==> src/rtl/config_source_arbiter.sv <==
// Merges N buffered 32-bit configuration-word sources into one handshaked stream.
// Round-robin between channels; a SYNC_WORD locks the stream to one channel until DESYNC_WORD or idle timeout.
module config_source_arbiter #(
    parameter int                    NUM_CH       = 4,
    parameter int                    DATA_WIDTH   = 32,
    parameter int                    FIFO_DEPTH   = 4,
    parameter logic [DATA_WIDTH-1:0] SYNC_WORD    = 32'hFAB0_FAB1,
    parameter logic [DATA_WIDTH-1:0] DESYNC_WORD  = 32'hFAB0_FAB0,
    parameter int                    LOCK_TIMEOUT = 1024
) (
    input  logic                         CLK,
    input  logic                         reset,
    input  logic [NUM_CH*DATA_WIDTH-1:0] in_data,
    input  logic [NUM_CH-1:0]            in_strobe,
    output logic [DATA_WIDTH-1:0]        out_data,
    output logic                         out_valid,
    input  logic                         out_ready,
    output logic [$clog2(NUM_CH)-1:0]    out_ch,
    output logic                         lock_valid,
    output logic [$clog2(NUM_CH)-1:0]    lock_ch,
    output logic [NUM_CH-1:0]            overflow,
    input  logic                         overflow_clr
);

    localparam int CW = $clog2(NUM_CH);
    localparam int AW = $clog2(FIFO_DEPTH);
    localparam int PW = AW + 1;
    localparam int TW = (LOCK_TIMEOUT > 0) ? $clog2(LOCK_TIMEOUT + 1) : 1;

    localparam logic [0:0] ST_UNLOCKED = 1'b0;
    localparam logic [0:0] ST_LOCKED   = 1'b1;

    logic [DATA_WIDTH-1:0] r_mem  [NUM_CH][FIFO_DEPTH];
    logic [PW-1:0]         r_wptr [NUM_CH];
    logic [PW-1:0]         r_rptr [NUM_CH];
    logic [0:0]            r_state;
    logic [CW-1:0]         r_lockCh;
    logic [CW-1:0]         r_rrPtr;
    logic [TW-1:0]         r_timer;
    logic [DATA_WIDTH-1:0] r_outData;
    logic                  r_outValid;
    logic [CW-1:0]         r_outCh;
    logic [NUM_CH-1:0]     r_overflow;

    logic [NUM_CH-1:0]     w_empty;
    logic [NUM_CH-1:0]     w_full;
    logic [NUM_CH-1:0]     w_push;
    logic                  w_grantValid;
    logic [CW-1:0]         w_grantCh;
    logic                  w_outFree;
    logic                  w_pop;
    logic [DATA_WIDTH-1:0] w_popData;
    logic [TW-1:0]         w_timerNext;
    logic                  w_timeout;

    function automatic logic [CW-1:0] nextCh(input logic [CW-1:0] c);
        if (int'(c) == NUM_CH - 1) return '0;
        return c + CW'(1);
    endfunction

    // Full/empty come from the wrap bit of the extra pointer MSB.
    always_comb begin
        w_empty = '0;
        w_full  = '0;
        w_push  = '0;
        for (int i = 0; i < NUM_CH; i++) begin
            w_empty[i] = (r_wptr[i] == r_rptr[i]);
            w_full[i]  = (r_wptr[i][AW] != r_rptr[i][AW]) &&
                         (r_wptr[i][AW-1:0] == r_rptr[i][AW-1:0]);
            w_push[i]  = in_strobe[i] && !w_full[i];
        end
    end

    always_comb begin
        int v;
        v            = 0;
        w_grantValid = 1'b0;
        w_grantCh    = '0;
        if (r_state == ST_LOCKED) begin
            if (!w_empty[r_lockCh]) begin
                w_grantValid = 1'b1;
                w_grantCh    = r_lockCh;
            end
        end else begin
            for (int k = 0; k < NUM_CH; k++) begin
                v = int'(r_rrPtr) + k;
                if (v >= NUM_CH) v = v - NUM_CH;
                if (!w_grantValid && !w_empty[v]) begin
                    w_grantValid = 1'b1;
                    w_grantCh    = CW'(v);
                end
            end
        end
    end

    assign w_outFree = !r_outValid || out_ready;
    assign w_pop     = w_outFree && w_grantValid;
    assign w_popData = r_mem[w_grantCh][r_rptr[w_grantCh][AW-1:0]];

    // Idle timer only advances while the owner has nothing buffered or arriving.
    always_comb begin
        w_timerNext = r_timer;
        if (in_strobe[r_lockCh] || w_pop) begin
            w_timerNext = '0;
        end else if (w_empty[r_lockCh] && (r_timer != {TW{1'b1}})) begin
            w_timerNext = r_timer + TW'(1);
        end
        w_timeout = (LOCK_TIMEOUT != 0) && (w_timerNext == TW'(LOCK_TIMEOUT));
    end

    always_ff @(posedge CLK) begin
        for (int i = 0; i < NUM_CH; i++) begin
            if (w_push[i]) begin
                r_mem[i][r_wptr[i][AW-1:0]] <= in_data[i*DATA_WIDTH +: DATA_WIDTH];
            end
        end
    end

    always_ff @(posedge CLK) begin
        if (reset) begin
            for (int i = 0; i < NUM_CH; i++) begin
                r_wptr[i] <= '0;
                r_rptr[i] <= '0;
            end
            r_overflow <= '0;
            r_outData  <= '0;
            r_outValid <= 1'b0;
            r_outCh    <= '0;
        end else begin
            for (int i = 0; i < NUM_CH; i++) begin
                if (w_push[i]) r_wptr[i] <= r_wptr[i] + PW'(1);
                if (w_pop && (int'(w_grantCh) == i)) r_rptr[i] <= r_rptr[i] + PW'(1);
                if (in_strobe[i] && w_full[i]) begin
                    r_overflow[i] <= 1'b1;
                end else if (overflow_clr) begin
                    r_overflow[i] <= 1'b0;
                end
            end
            if (w_pop) begin
                r_outData  <= w_popData;
                r_outCh    <= w_grantCh;
                r_outValid <= 1'b1;
            end else if (w_outFree) begin
                r_outValid <= 1'b0;
            end
        end
    end

    // Lock state changes on the same edge that loads the SYNC/DESYNC word.
    always_ff @(posedge CLK) begin
        if (reset) begin
            r_state  <= ST_UNLOCKED;
            r_lockCh <= '0;
            r_rrPtr  <= '0;
            r_timer  <= '0;
        end else begin
            case (r_state)
                ST_UNLOCKED: begin
                    r_timer <= '0;
                    if (w_pop) begin
                        r_rrPtr <= nextCh(w_grantCh);
                        if (w_popData == SYNC_WORD) begin
                            r_state  <= ST_LOCKED;
                            r_lockCh <= w_grantCh;
                        end
                    end
                end
                default: begin
                    if (w_pop && (w_popData == DESYNC_WORD)) begin
                        r_state <= ST_UNLOCKED;
                        r_rrPtr <= nextCh(r_lockCh);
                        r_timer <= '0;
                    end else if (w_timeout) begin
                        r_state <= ST_UNLOCKED;
                        r_timer <= '0;
                    end else begin
                        r_timer <= w_timerNext;
                    end
                end
            endcase
        end
    end

    assign out_data   = r_outData;
    assign out_valid  = r_outValid;
    assign out_ch     = r_outCh;
    assign lock_valid = (r_state == ST_LOCKED);
    assign lock_ch    = r_lockCh;
    assign overflow   = r_overflow;

endmodule

==> config.mk <==
export PLATFORM = ihp-sg13g2
export DESIGN_NAME = config_source_arbiter
export DESIGN_NICKNAME = d
export VERILOG_FILES = /design/src/rtl/config_source_arbiter.sv
export SDC_FILE = /design/constraint.sdc
export NUM_CORES = 1
export LEC_CHECK = 0
export BUFFER_PORTS_ARGS = -buffer_cell sg13g2_buf_2
export CAP_MARGIN = 20
export CELL_PAD_IN_SITES_DETAIL_PLACEMENT = 1
export CELL_PAD_IN_SITES_GLOBAL_PLACEMENT = 2
export CORE_MARGIN = 20
export CORE_UTILIZATION = 30
export DETAILED_ROUTE_END_ITERATION = 10
export PLACE_DENSITY = 0.66
export SETUP_SLACK_MARGIN = 0.15
export SYNTH_ARGS = -nofsm -noshare
export SYNTH_HDL_FRONTEND = slang
export SYNTH_SLANG_ARGS = --single-unit
==> constraint.sdc <==
create_clock -name CLK -period 3.9 [get_ports CLK]
set_input_delay 0.39 -clock CLK [delete_from_list [all_inputs] [get_ports CLK]]
set_output_delay 0.39 -clock CLK [all_outputs]
set_load 0.1 [all_outputs]
==> impl_results.md, run 1 <==
- Unrepaired setup endpoints after global routing: true
- CP Class: register to register
- Worst-case vdd ir drop: 7.19 mV
- Final #Nets: 3441
- Synthesized area per cell: 22.0 sq um
- Total gr overflow: 0
- Row count: 110
- Core footprint: 174000 sq um
- Drt initial violations: 790
- Fin. Hold Viols: 0
- Vias in the first global route: 21889
- Die ar.: 211000 sq um
- All-Layer GR Usage: 8.23%
- Synth Cell Area: 52900 sq um
- Largest net degree at the start of global routing: 17
- Period utilisation layout: 90.1%
- Post-place setup slack: 0.209 ns
- DRC viols: 0
- Crit-path most repeated cell: buf_1
- Worst Hold Class: primary input to register
- Setup violators final: 0
- Critical Path Source Type: register
- Worst-path clk slew: 0.02 ns
- Lkg Pwr: 7100 nW
- Clock Sink Count: 591
- Metal4 Wirelength: 1370 um
- Combinational share of power: 37.4%
- Worst-path cell chain: xor2_1, nor3_1, buf_1, a221oi_1, buf_2, buf_1, nor2b_1, a221oi_1, buf_2, nand2_2, buf_1, buf_1, buf_1, a221oi_1, nand3b_1, nand4_1, nor4_2, and4_1, nand3_1, mux2_1
- Commonest register cell after synthesis: dfrbpq_1
- Share of layout cells above drive strength 1: 10.2%
- Max-slew headroom: 59.9%
- Wire length on Metal2: 69700 um
- CP max stage delay: 0.31 ns
- Pins over their fanout limit: 1
- Routability cong.: 0.486
- Vias/cell: 5.94
- YS warnings: 1
- TritonRoute pass-1 iters: 5
- I/O Buffers: 177
- Unique masters post-synth: 36
- Final HPWL DP: 108000 um
- Max Root-Sink Buffers: 3
- Num tapcells: 0
- Fmax: 0.285 GHz
- Starting Density: 30.3%
- Register area share after synthesis: 54.8%
- Final wirelength: 135000 um
- CTS buffer count: 91
- Final Worst Setup Slack: 0.387 ns
- Synth Instances: 2399
- First-pass GRT wire length: 191000 um
- I/O Pins: 178
- Pwr dens: 430 nW/um^2
- Hold slack: 0.237 ns
- Hold_buf cts: 0
- Internal power: 19.0 mW
- Crit Path Max Fanout: 8
- Clk network pwr share: 20.4%
- Data required, critical path: 4.12 ns
- Die width: 460 um
- Run status: complete, but fails checks
- Final Skew: 0.0118 ns
- Net Sw Frac: 29.9%
- Chip height: 460 um
- CTS tree: done
- Slew Viols, Final: 0
- Synth-to-layout area growth: 19.5%
- Diode count: 0
- Sequential fraction of design power: 42.2%
- Seq cells post-synth: 591
- Failing checks: max-fanout violations
- Initial antenna violation count: 0
- Switch Pwr: 8.10 mW
- Endpoint class of the critical path: register
- Metal3 routed WL: 64200 um
- Max stage delay cell, worst path: nand4_1
- Post-detailed-route count of antenna-violating nets: 0
- TNS Setup: 0 ns
- WP data arrival: 3.74 ns
- Max-Cap Viols: 0
- Clock insertion delay at the later pin of the skew report: 0.35 ns
- DR WL/cell: 40.9 um
- Post-layout minimum cycle time: 3.51 ns
- Least-Margin Pin Slew: 1.00 ns
- Level count of the clock H-tree: 4
- Vias post-DR: 19673
- Root Driver: buf_16
-- synth_stat cells (24+ instances only) --
cell type / instances / share of area [%]
nor3_1: 59 / 1.0
inv_1: 136 / 1.4
buf_1: 127 / 1.7
dfrbpq_1: 591 / 55
buf_4: 31 / 0.85
nand4_1: 51 / 1.1
mux4_1: 45 / 3.2
a21o_1: 50 / 1.2
and2_1: 26 / 0.45
nand3_1: 40 / 0.69
o21ai_1: 75 / 1.3
xor2_1: 24 / 0.66
buf_2: 42 / 0.72
mux2_1: 672 / 23
a21oi_1: 61 / 1.0
nand2_1: 143 / 2.0
nor2_1: 87 / 1.2
-- placed cells by master (no fill, tap or decap), types with 9 or more instances in the layout --
cell | synthesis | final
a221oi_1 | 15 | 15
and4_1 | 9 | 9
dfrbpq_1 | 591 | 591
mux4_1 | 45 | 45
nand2_1 | 143 | 141
nand3b_1 | 10 | 10
buf_1 | 127 | 210
xor2_1 | 24 | 24
mux2_1 | 672 | 672
tiehi | 1 | 591
a21o_1 | 50 | 50
buf_2 | 42 | 215
and2_1 | 26 | 26
and3_1 | 14 | 14
nor3_1 | 59 | 59
nand2b_1 | 10 | 10
nor2_1 | 87 | 87
buf_16 | 1 | 97
o21ai_1 | 75 | 75
nand4_1 | 51 | 51
nand3_1 | 40 | 40
a21oi_1 | 61 | 61
xnor2_1 | 22 | 22
inv_1 | 136 | 137
buf_4 | 31 | 9
-- what timing repair did --
action,4_1_cts,5_1_grt
setup buffers,0,21
endpoints found under the setup margin,0,5
resized for setup,0,13
-- flip-flops by register name, summed over array words and instances (netlist names) --
| register | flops |
|---|---|
| lock_ch | 2 |
| lock_valid | 1 |
| out_ch | 2 |
| out_data | 32 |
| out_valid | 1 |
| overflow | 4 |
| r_mem | 512 |
| r_rptr | 12 |
| r_rrPtr | 2 |
| r_timer | 11 |
| r_wptr | 12 |
-- cell type report --
| type | count | area, sq um |
|---|---|---|
| fillers | 11601 | 111000 |
| multi-input cells | 1459 | 21100 |
| repair buffers | 435 | 3630 |
| inverters | 136 | 740 |
| clock buffers | 97 | 4400 |
| clock inverters | 1 | 5.44 |
| tie cells | 591 | 4290 |
| flip-flops and latches | 591 | 29000 |
-- metal layers --
| metal | vias to the layer above | GRT usage (%) | share of wire (%) |
|---|---|---|---|
| Metal5 | - | 0 | 0 |
| Metal4 | 0 | 0.0924 | 1.0 |
| Metal1 | 10145 | - | - |
| Metal2 | 9374 | 19.0 | 52 |
| Metal3 | 154 | 14.2 | 47 |
-- kinds of logic (layout without fill, tap and decap cells) --
group	count (synthesis)	after routing	share of synthesized area, %
flip-flops	591	591	54.8
multiplexers	717	717	26.3
buffers and inverters	348	669	5.29
other	1	591	0.0137
XOR/XNOR	46	46	1.26
AO/OA/AOI/OAI	209	209	4.11
AND/OR/NAND/NOR	487	487	8.25
-- critical path, delay by kind of cell, from the launching register on --
kind	cells	cell delay, ns
flops	1	0.22
simple gates	8	1.28
buf+inv	7	1.04
mux	1	0.17
compound gates	3	0.46
xor+xnor	1	0.21
-- power groups by stage --
stage	registers [mW]	clock network, mW	logic (mW)
finish	11.4	5.53	10.2
global route	11.6	5.82	11.0
CTS	11.5	5.59	10.1
detailed placement	11.5	0	10.1
global placement	11.5	0	9.98
floorplan	11.6	0	6.90
-- stage by stage --
stage / area, sq um / power, mW / util [%] / cells
after floorplan: 57200 / 18.5 / - / 2989
after global placement: 58500 / 21.4 / 33.5 / 3191
after detailed placement: 58500 / 21.6 / 33.5 / 3191
after CTS: 62900 / 27.2 / 36.1 / 3289
after global routing: 63200 / 28.4 / 36.2 / 3310
final: 63200 / 27.1 / 36.2 / 3310
-- worst paths after layout --
| check | cells after the start | from | end | slack (ns) |
|---|---|---|---|---|
| max | 20 | r_wptr[3][2]$_SDFFCE_PN0P_ | lock_ch[0]$_SDFFE_PP0P_ | 0.39 |
| min | 3 | in_data[91] | r_mem[2][123]$_DFFE_PP_ | 0.24 |
| max reg2reg | 20 | r_wptr[3][2]$_SDFFCE_PN0P_ | lock_ch[0]$_SDFFE_PP0P_ | 0.39 |
| min reg2reg | 2 | r_mem[2][123]$_DFFE_PP_ | r_mem[2][123]$_DFFE_PP_ | 0.30 |
No activity file was read; power rests on OpenSTA's default activity.
==> run 2, diff against run 1 <==
--- a/config.mk
+++ b/config.mk
@@ -13,6 +13,7 @@
 export CORE_UTILIZATION = 30
 export DETAILED_ROUTE_END_ITERATION = 10
 export PLACE_DENSITY = 0.66
+export RECOVER_POWER = 50
 export SETUP_SLACK_MARGIN = 0.15
 export SYNTH_ARGS = -nofsm -noshare
 export SYNTH_HDL_FRONTEND = slang
==> run 2 against run 1 <==
  * The flow still finishes with violations (max-fanout violations)
  * Fmax is 0.57% higher
  * Cell area fell by 0.14%
  * Clock-buffer cell count is the same
  * Critical path depth stayed put
  * Worst setup slack gained 0.020 ns
  * Final cell count unchanged
  * Hold slack is essentially flat
  * Routed wire length about the same
  * Non-clock buffer count did not move
  * Largest power group unchanged
==> impl_results.md, run 2 (synthesis gave the netlist of run 1 again) <==
- Run status: complete, but fails checks
- Failing checks: max-fanout violations
- Unrepaired setup endpoints after global routing: true
- Pwr dens: 430 nW/um^2 (about the same)
- Fin. Hold Viols: 0 (unchanged)
- I/O Buffers: 177 (unchanged)
- Share of layout cells above drive strength 1: 8.79% (-1.4 points)
- Slew Viols, Final: 0 (unchanged)
- Row count: 110 (unchanged)
- Setup violators final: 0 (unchanged)
- Max stage delay cell, worst path: nand4_1
- CP max stage delay: 0.31 ns (about the same)
- Fmax: 0.286 GHz (+0.57%)
- Starting Density: 30.3% (unchanged)
- Post-layout minimum cycle time: 3.49 ns (-0.0201 ns)
- Crit-path most repeated cell: buf_1
- Num tapcells: 0 (unchanged)
- Top sig layer: Metal5
- Vias post-DR: 19728 (+0.28%)
- Clock Sink Count: 591 (unchanged)
- Largest register FFs: 512 (unchanged)
- DR WL/cell: 40.8 um (about the same)
- Worst-path cell chain: xor2_1, nor3_1, buf_1, a221oi_1, buf_2, buf_1, nor2b_1, a221oi_1, buf_2, nand2_2, buf_1, buf_1, buf_1, a221oi_1, nand3b_1, nand4_1, nor4_2, and4_1, nand3_1, mux2_1
- Wire length on Metal2: 69400 um (-0.34%)
- Final wirelength: 135000 um (about the same)
- Most frequent cells in the layout: mux2_1 (672), dfrbpq_1 (591), tiehi (591)
- Period utilisation layout: 89.6% (-0.51 points)
- Core footprint: 174000 sq um (unchanged)
- Final Skew: 0.0132 ns (+0.00147 ns)
- Pins over their fanout limit: 1 (unchanged)
- Most common cell after layout, fill and taps aside: mux2_1
- Post-detailed-route count of antenna-violating nets: 0 (unchanged)
- Worst-path clk slew: 0.02 ns (about the same)
- TritonRoute pass-1 iters: 5 (unchanged)
- Drt initial violations: 805 (+1.9%)
- Total gr overflow: 0 (unchanged)
- Tot Pwr: 27.1 mW (about the same)
- Level count of the clock H-tree: 4 (unchanged)
- Endpoint class of the critical path: register
- Critical Path Source Type: register
- Final #Nets: 3441 (unchanged)
- Max Root-Sink Buffers: 3 (unchanged)
- Synth-to-layout area growth: 19.3%
- DRC viols: 0 (unchanged)
- WP data arrival: 3.72 ns (-0.02 ns)
- Diode count: 0 (unchanged)
- Chip height: 460 um (unchanged)
- Vias in the first global route: 21889 (unchanged)
- Die ar.: 211000 sq um (unchanged)
- Largest net degree at the start of global routing: 17 (unchanged)
- CTS tree: done
- Final Core Density: 36.2% (-0.050 points)
- Die width: 460 um (unchanged)
- Crit Path Max Fanout: 8 (unchanged)
- Max-slew headroom: 59.6% (-0.38 points)
- Final HPWL DP: 108000 um (unchanged)
- First-pass GRT wire length: 191000 um (unchanged)
- Least-Margin Pin Slew: 1.01 ns (+0.00944 ns)
- Routability cong.: 0.486 (unchanged)
- Vias/cell: 5.96 (+0.28%)
- All-Layer GR Usage: 8.23% (unchanged)
- Metal3 routed WL: 64200 um (about the same)
- Worst Hold Class: primary input to register
- Initial antenna violation count: 0 (unchanged)
- CP Class: register to register
- Clock insertion delay at the later pin of the skew report: 0.35 ns (about the same)
- Lkg Pwr: 7100 nW (about the same)
- Worst-case vdd ir drop: 7.16 mV (-0.46%)
- Data required, critical path: 4.12 ns (about the same)
- TNS Setup: 0 ns (unchanged)
- I/O Pins: 178 (unchanged)
- Root Driver: buf_16
- CTS buffer count: 91 (unchanged)
- Max-Cap Viols: 0 (unchanged)
- Metal4 Wirelength: 1520 um (+11%)
==> run 2: cell types whose count changed in the layout (fill, tap and decap cells not counted) <==
cell | before | now
buf_4 | 9 | 8
buf_1 | 210 | 255
buf_2 | 215 | 171
==> run 2: where the power goes <==
part	internal [mW]	switching, mW
clock	3.61	1.91
sequential	10.8	0.688
combinational	4.63	5.51
total	19.0	8.10
==> run 2: area by class of cell <==
type                            instances  area [sq um]
Inverter                              136           740
Tie cell                              591          4290
Clock buffer                           97          4400
Timing Repair Buffer                  435          3540
Clock inverter                          1          5.44
Multi-Input combinational cell       1459         21100
Fill cell                           11609        111000
Sequential cell                       591         29000
==> run 2: path summary, 6_finish.rpt <==
path,from,to,slack [ns],cells after the start
max,r_rptr[3][2]$_SDFFCE_PN0P_,lock_ch[0]$_SDFFE_PP0P_,0.41,20
min,in_data[121],r_mem[3][121]$_DFFE_PP_,0.24,3
max reg2reg,r_rptr[3][2]$_SDFFCE_PN0P_,lock_ch[0]$_SDFFE_PP0P_,0.41,20
min reg2reg,overflow[2]$_SDFFE_PP0P_,overflow[2]$_SDFFE_PP0P_,0.30,2
==> run 2: metrics by stage <==
stage	area [sq um]	std cells	worst slack, ns	hold slack, ns
6_report	63100	3310	0.407	0.237
5_1_grt	63100	3310	0.118	0.137
4_1_cts	62900	3289	0.156	0.141
3_5_place_dp	58500	3191	0.209	0.296
3_3_place_gp	58500	3191	0.237	0.288
2_1_floorplan	57200	2989	1.04	0.278
==> run 2: what timing repair did <==
item / 4_1_cts / 5_1_grt
setup endpoints to repair: 0 / 5
hold endpoints to repair: 0 / 0
setup buffers: 0 / 21
resized for setup: 0 / 13
hold buffers: 0 / 0
==> run 2: worst max-delay path: cells and delay by family (launching register included) <==
kind / cells / cell delay (ns)
AOI/OAI and AO/OA: 3 / 0.47
and+or+nand+nor: 8 / 1.28
xor gates and xnor gates: 1 / 0.21
DFF: 1 / 0.22
muxes: 1 / 0.17
buffers and inverters: 7 / 1.02
==> run 2: per-layer routing <==
layer   vias to the layer above  track usage, %
Metal5                        -               0
Metal4                        2          0.0924
Metal3                      165            14.2
Metal2                     9423            19.0
Metal1                    10138               -
